===== src/rtl/hazard_unit_pkg.sv =====
// Shared pipeline definitions for the hazard unit.
//   hz_state_e : hazard FSM state encoding (run, multicycle freeze, memory wait).
//   hz_ctrl_t  : pipeline control vector {pc_enable, if_id_enable, id_ex_enable,
//                id_ex_bubble, if_id_flush} and the fixed responses built from it.
//   load_use_hazard() : load-use detection between the EX load and the ID reader.
package hazard_unit_pkg;

    typedef enum logic [1:0] {
        StRun     = 2'd0,
        StMulti   = 2'd1,
        StMemWait = 2'd2
    } hz_state_e;

    typedef struct packed {
        logic pc_enable;
        logic if_id_enable;
        logic id_ex_enable;
        logic id_ex_bubble;
        logic if_id_flush;
    } hz_ctrl_t;

    localparam hz_ctrl_t CtrlNormal = '{pc_enable: 1'b1, if_id_enable: 1'b1, id_ex_enable: 1'b1,
                                        id_ex_bubble: 1'b0, if_id_flush: 1'b0};

    // Whole pipeline holds; nothing is squashed so no work is lost.
    localparam hz_ctrl_t CtrlFreeze = '{pc_enable: 1'b0, if_id_enable: 1'b0, id_ex_enable: 1'b0,
                                        id_ex_bubble: 1'b0, if_id_flush: 1'b0};

    // Wrong-path instructions in IF/ID and ID/EX are both replaced by NOPs.
    localparam hz_ctrl_t CtrlBranch = '{pc_enable: 1'b1, if_id_enable: 1'b1, id_ex_enable: 1'b1,
                                        id_ex_bubble: 1'b1, if_id_flush: 1'b1};

    // NOP control vector into ID/EX while the consumer waits in ID for the load.
    localparam hz_ctrl_t CtrlNop = '{pc_enable: 1'b0, if_id_enable: 1'b0, id_ex_enable: 1'b1,
                                     id_ex_bubble: 1'b1, if_id_flush: 1'b0};

    function automatic logic load_use_hazard(input logic       mem_read,
                                             input logic [4:0] rd,
                                             input logic [4:0] rs1,
                                             input logic [4:0] rs2,
                                             input logic       rs1_used,
                                             input logic       rs2_used);
        // x0 is hardwired to zero, so a load targeting it never creates a dependency.
        return mem_read && (rd != 5'd0) &&
               ((rs1_used && (rs1 == rd)) || (rs2_used && (rs2 == rd)));
    endfunction

endpackage


===== src/rtl/hazard_unit_sat_counter.sv =====
// Saturating up-counter with synchronous clear.
//   clk, reset (sync, active-low) ; clear : zero the count next cycle (wins over inc)
//   inc : add one unless already all-ones ; count : current value
module sat_counter #(
    parameter int unsigned Width = 8
) (
    input  logic             clk,
    input  logic             reset,
    input  logic             clear,
    input  logic             inc,
    output logic [Width-1:0] count
);

    logic [Width-1:0] count_q, count_d;

    always_comb begin
        count_d = count_q;
        if (clear) begin
            count_d = '0;
        end else if (inc && (count_q != '1)) begin
            count_d = count_q + Width'(1);
        end
    end

    always_ff @(posedge clk) begin
        if (!reset) begin
            count_q <= '0;
        end else begin
            count_q <= count_d;
        end
    end

    assign count = count_q;

endmodule


===== src/rtl/hazard_unit.sv =====
// Pipeline hazard unit: freezes on memory waits and multicycle EX ops, flushes on
// taken branches, and inserts a bubble on load-use dependencies.
//   clk, reset (sync, active-low)
//   id_ex_mem_read, id_ex_rd           : load in EX and its destination
//   if_id_rs1/rs2, rs1_used/rs2_used   : sources read by the instruction in ID
//   branch_taken                       : EX redirects fetch this cycle
//   mc_start, mc_latency               : multicycle EX op start and freeze length
//   mem_busy                           : data memory stall request
//   pc_enable, if_id_enable, id_ex_enable, id_ex_bubble, if_id_flush : pipeline control
//   stall_count                        : saturating count of cycles with pc_enable=0
//   timeout_err                        : sticky, set when mem_busy persists MEM_TIMEOUT cycles
module hazard_unit
    import hazard_unit_pkg::*;
#(
    parameter int unsigned STALL_CNT_W = 16,
    parameter int unsigned MEM_TIMEOUT = 255
) (
    input  logic                   clk,
    input  logic                   reset,
    input  logic                   id_ex_mem_read,
    input  logic [4:0]             id_ex_rd,
    input  logic [4:0]             if_id_rs1,
    input  logic [4:0]             if_id_rs2,
    input  logic                   rs1_used,
    input  logic                   rs2_used,
    input  logic                   branch_taken,
    input  logic                   mc_start,
    input  logic [5:0]             mc_latency,
    input  logic                   mem_busy,
    output logic                   pc_enable,
    output logic                   if_id_enable,
    output logic                   id_ex_enable,
    output logic                   id_ex_bubble,
    output logic                   if_id_flush,
    output logic [STALL_CNT_W-1:0] stall_count,
    output logic                   timeout_err
);

    hz_state_e  state_q, state_d;
    logic [5:0] mc_cnt_q, mc_cnt_d;
    logic       timeout_q, timeout_d;
    logic [7:0] wait_cnt;
    logic       mc_accept;
    logic       freeze;
    logic       load_use;
    hz_ctrl_t   ctrl;

    // A new multicycle op is only taken outside MULTI; a zero length is a no-op.
    assign mc_accept = (state_q != StMulti) && mc_start && (mc_latency != 6'd0);
    assign freeze    = mem_busy || (state_q == StMulti) || mc_accept;
    assign load_use  = load_use_hazard(id_ex_mem_read, id_ex_rd, if_id_rs1, if_id_rs2,
                                       rs1_used, rs2_used);

    always_comb begin
        if (freeze) begin
            ctrl = CtrlFreeze;
        end else if (branch_taken) begin
            ctrl = CtrlBranch;
        end else if (load_use) begin
            ctrl = CtrlNop;
        end else begin
            ctrl = CtrlNormal;
        end
    end

    assign pc_enable    = ctrl.pc_enable;
    assign if_id_enable = ctrl.if_id_enable;
    assign id_ex_enable = ctrl.id_ex_enable;
    assign id_ex_bubble = ctrl.id_ex_bubble;
    assign if_id_flush  = ctrl.if_id_flush;

    always_comb begin
        state_d  = state_q;
        mc_cnt_d = mc_cnt_q;
        unique case (state_q)
            StMulti: begin
                // Counts down even while memory is busy; the freeze covers both.
                mc_cnt_d = mc_cnt_q - 6'd1;
                if (mc_cnt_q == 6'd1) begin
                    state_d = mem_busy ? StMemWait : StRun;
                end
            end
            StRun, StMemWait: begin
                if (mc_accept && (mc_latency != 6'd1)) begin
                    // Start cycle is the first of N frozen cycles.
                    state_d  = StMulti;
                    mc_cnt_d = mc_latency - 6'd1;
                end else begin
                    state_d = mem_busy ? StMemWait : StRun;
                end
            end
            default: begin
                state_d  = StRun;
                mc_cnt_d = 6'd0;
            end
        endcase
    end

    // Sticky flag sets at the edge where wait_cnt becomes MEM_TIMEOUT.
    assign timeout_d = timeout_q || (mem_busy && (wait_cnt == 8'(MEM_TIMEOUT - 1)));

    always_ff @(posedge clk) begin
        if (!reset) begin
            state_q   <= StRun;
            mc_cnt_q  <= 6'd0;
            timeout_q <= 1'b0;
        end else begin
            state_q   <= state_d;
            mc_cnt_q  <= mc_cnt_d;
            timeout_q <= timeout_d;
        end
    end

    assign timeout_err = timeout_q;

    sat_counter #(
        .Width (STALL_CNT_W)
    ) u_stall_cnt (
        .clk   (clk),
        .reset (reset),
        .clear (1'b0),
        .inc   (~ctrl.pc_enable),
        .count (stall_count)
    );

    sat_counter #(
        .Width (8)
    ) u_wait_cnt (
        .clk   (clk),
        .reset (reset),
        .clear (~mem_busy),
        .inc   (mem_busy),
        .count (wait_cnt)
    );

endmodule


===== config.mk =====
export PLATFORM = ihp-sg13g2
export DESIGN_NAME = hazard_unit
export DESIGN_NICKNAME = d
export VERILOG_FILES = /design/src/rtl/hazard_unit_pkg.sv /design/src/rtl/hazard_unit_sat_counter.sv /design/src/rtl/hazard_unit.sv
export SDC_FILE = /design/constraint.sdc
export NUM_CORES = 1
export LEC_CHECK = 0
export BUFFER_PORTS_ARGS = -buffer_cell sg13g2_buf_4
export CAP_MARGIN = 20
export CORE_AREA = 20 20 136 139
export CTS_CLUSTER_SIZE = 6
export DETAILED_ROUTE_END_ITERATION = 10
export DIE_AREA = 0 0 156 159
export HOLD_SLACK_MARGIN = 0.15
export PLACE_DENSITY = 0.47
export SYNTH_ARGS = -nofsm -noshare
export SYNTH_HDL_FRONTEND = slang
export SYNTH_HIERARCHICAL = 1
export SYNTH_SLANG_ARGS = --single-unit

===== constraint.sdc =====
create_clock -name clk -period 2.5 [get_ports clk]
set_clock_uncertainty 0.2 [all_clocks]
set_input_delay 0.125 -clock clk [delete_from_list [all_inputs] [get_ports clk]]
set_output_delay 0.125 -clock clk [all_outputs]
set_load 0.05 [all_outputs]

==> key figures <==
Worst hold path
  • HP Start: u_wait_cnt/count[7]
  • Worst hold path depth: 2
  • Hold crit path type: flip-flop to flip-flop
  • Endpoint, Worst Hold: u_wait_cnt/count[7]

Power
  • Total leakage power: ~520 nW
  • Design Power: between 1 and 1.5 mW
  • Worst VDD drop: about 1.4 mV
  • Pwr/cell area: 224 nW/um^2

Synth
  • Syn avg cell area: 15.4 um^2
  • Synth warn: 5
  • Synth cell types: 32
  • Sequential area share after synthesis: 0.423
  • Flops & latches, synth: 33
  • Synthesized netlist cell count: 249
  • Synth Cell Area: about 3800 um^2

Routing
  • Number of DRC markers in iteration 0: 81
  • Post-Route WL: 7.92 mm
  • WL per Instance: 21.5 um
  • DRC viols: 0
  • Antenna Nets Post-Route: 0
  • TritonRoute pass-1 iters: 4
  • Via Count: 2013
  • Vias per cell: 5.47

Setup path
  • FF-to-FF Start: state_q[0]
  • Data arrival, critical path: around 2 ns
  • Worst setup SP type: input pin
  • Kind of critical path: input pin to flip-flop
  • Crit-path max cell delay: about 0.37 ns
  • CP required: 2.38 ns
  • Worst R2R Setup Slack: 0.76 ns
  • Most frequent cell on the critical path: nor3_2
  • RR Endpoint: u_stall_cnt/count[14]
  • Crit Path Max Fanout: 6
  • Slowest CP cell: dlygate4sd3_1
  • FF-to-FF path depth: 8
  • CP cell instances: dlygate4sd3_1 -> buf_4 -> or4_1 -> nor3_1 -> nor2_1 -> nor3_2 -> nand2b_1 -> nand3_1 -> nor3_2 -> buf_1 -> and3_1 -> nor4_1
  • Critical Path Sink Type: flip-flop

Layout
  • Most common cell after layout, fill and taps aside: buf_4
  • Final #Nets: 392
  • Final Cell Area: roughly 5300 um^2
  • # diodes: 0
  • Most frequent cells in the layout: 59 x buf_4, 33 x dfrbpq_1, 33 x tiehi
  • Fill cells: 838
  • Finished Layout Cells: 368
  • Fin util: 0.404
  • Share of cells above drive strength 1: 0.179
  • Multi-input logic area: just over 2000 um^2
  • P&R area growth vs syn: 38.5%
  • FF+latch area: ~1600 um^2

Placement
  • GP Congestion: 0.578
  • HPWL after detailed placement: 6.05 mm
  • DP Worst Slack: 0.432 ns
  • Placed cell count: around 330
  • Area after DPL: 4730 um^2
  • I/O Buffers: 50

Timing
  • Slew @ Worst Pin: roughly 0.37 ns
  • Final TNS setup: 0 ns
  • Endpoints failing setup: 0
  • RSZ-0062 raised after global routing: false
  • Post-route setup slack: ~0.36 ns
  • Max-fanout violation count: 0
  • Fin crit period: around 2.1 ns
  • Hold Slack: 0.147 ns
  • Max Slew Vio Count: 0
  • Final Hold Vio Count: 0
  • Final period utilization: 0.857
  • Fmax: 467 MHz
  • Slew margin rel.: 0.853

Global routing
  • Total grt overflow: 0
  • Total GRT Usage: 0.0454
  • Number of global-route vias before repair: about 2.1k
  • Largest net degree at the start of global routing: 9
  • Initial antenna violation count: 0
  • First-pass GRT wire length: ~13 mm

Clocking
  • Hold buffers post-CTS: 24
  • Clk sinks: 33
  • H-tree levels: 3
  • # resized after CTS: 0
  • CTS max path bufs: 2
  • Num CTS Buffers: 9
  • Root buf cell: buf_4
  • Clock transition at the registers of the reported paths: about 0.040 ns
  • Post-CTS setup buffers: 0
  • Clock Latency Late Sink: 0.22 ns
  • CTS tree: done

Floorplanning
  • Initial Utilization: 0.291
  • N_taps: 0
  • Die H: 159 um
  • Die Width: ~160 um
  • Core Area: 13100 um^2
  • Row count: 30
  • # IOs: 51
  • Die area: approximately 25000 um^2

Run
  • MaxCap Viol Count: 0

Run status
  • Status: finished clean
==> where the power goes <==
part,total [mW],internal [mW],switching [mW]
sequential,0.742,0.732,0.00977
clock,0.279,0.140,0.138
combinational,0.163,0.0859,0.0766
total,1.18,0.959,0.225
==> routing by layer <==
| layer | global-route usage | vias up | wire, um |
|---|---|---|---|
| Metal1 | - | 1112 | - |
| Metal2 | 0.110 | 877 | 4200 |
| Metal3 | 0.0753 | 24 | 3620 |
| Metal4 | 0 | 0 | 90 |
| Metal5 | 0 | - | 0 |
==> critical path, delay by kind of cell <==
kind / cells / cell delay (ns)
and+or+nand+nor: 9 / 1.32
buffers and inverters: 3 / 0.58
==> cells in the mapped netlist <==
library cell,n,area [um^2]
and3_1,3,38.1
xnor2_1,4,58.1
and2_1,18,163
buf_4,1,14.5
mux2_1,8,145
nor4_1,5,54.4
nand3b_1,2,25.4
tielo,1,7.26
nor2b_1,8,72.6
or4_1,3,43.5
a21oi_2,1,14.5
nand3_1,17,154
nand2b_1,8,72.6
nor2b_2,1,12.7
or3_1,3,38.1
tiehi,3,21.8
and4_1,4,58.1
nor2_1,14,102
a22oi_1,6,65.1
dfrbpq_1,33,1620
nor4_2,2,43.5
inv_1,9,49.0
nor3_1,14,127
o21ai_1,20,181
xor2_1,12,174
a21oi_1,24,218
nand4_1,7,76.2
nand2_1,8,58.1
buf_1,5,36.3
buf_2,1,9.07
nor3_2,3,49.0
buf_8,1,23.6
==> sequential cells by signal (all words and copies together) (netlist names) <==
signal and cells:
mc_cnt_q 6, timeout_err 1, u_stall_cnt/count 16, state_q 2, u_wait_cnt/count 8
==> area by class of cell <==
class                   count  area share
clock inverters             7     0.00720
clock buffers               9      0.0247
tie cells                  35      0.0480
repair buffers             80       0.219
flip-flops and latches     33       0.305
multi-input cells         195       0.386
inverters                   9     0.00925
==> how the worst max path moves through the flow <==
stage	from	end	slack [ns]	cells past startpoint
finish	mc_latency[3]	u_stall_cnt/count[13]	0.36	12
global route	mc_latency[3]	u_stall_cnt/count[13]	0.15	12
CTS	mc_latency[3]	u_stall_cnt/count[13]	0.34	12
detailed placement	id_ex_rd[1]	u_stall_cnt/count[14]	0.43	11
global placement	id_ex_rd[2]	u_stall_cnt/count[14]	0.47	11
floorplan	mc_latency[3]	pc_enable	0.58	6
==> cell families (layout without fill, tap and decap cells) <==
kind of cell           count (synthesis)  count (layout)  share of synthesized area
multiplexers                           8               8                     0.0380
AO/OA/AOI/OAI                         51              51                      0.125
buffers and inverters                 17             105                     0.0346
AND/OR/NAND/NOR                      120             120                      0.311
XOR/XNOR                              16              16                     0.0608
flip-flops                            33              33                      0.423
other                                  4              35                    0.00759
No activity file was read; power rests on OpenSTA's default activity.
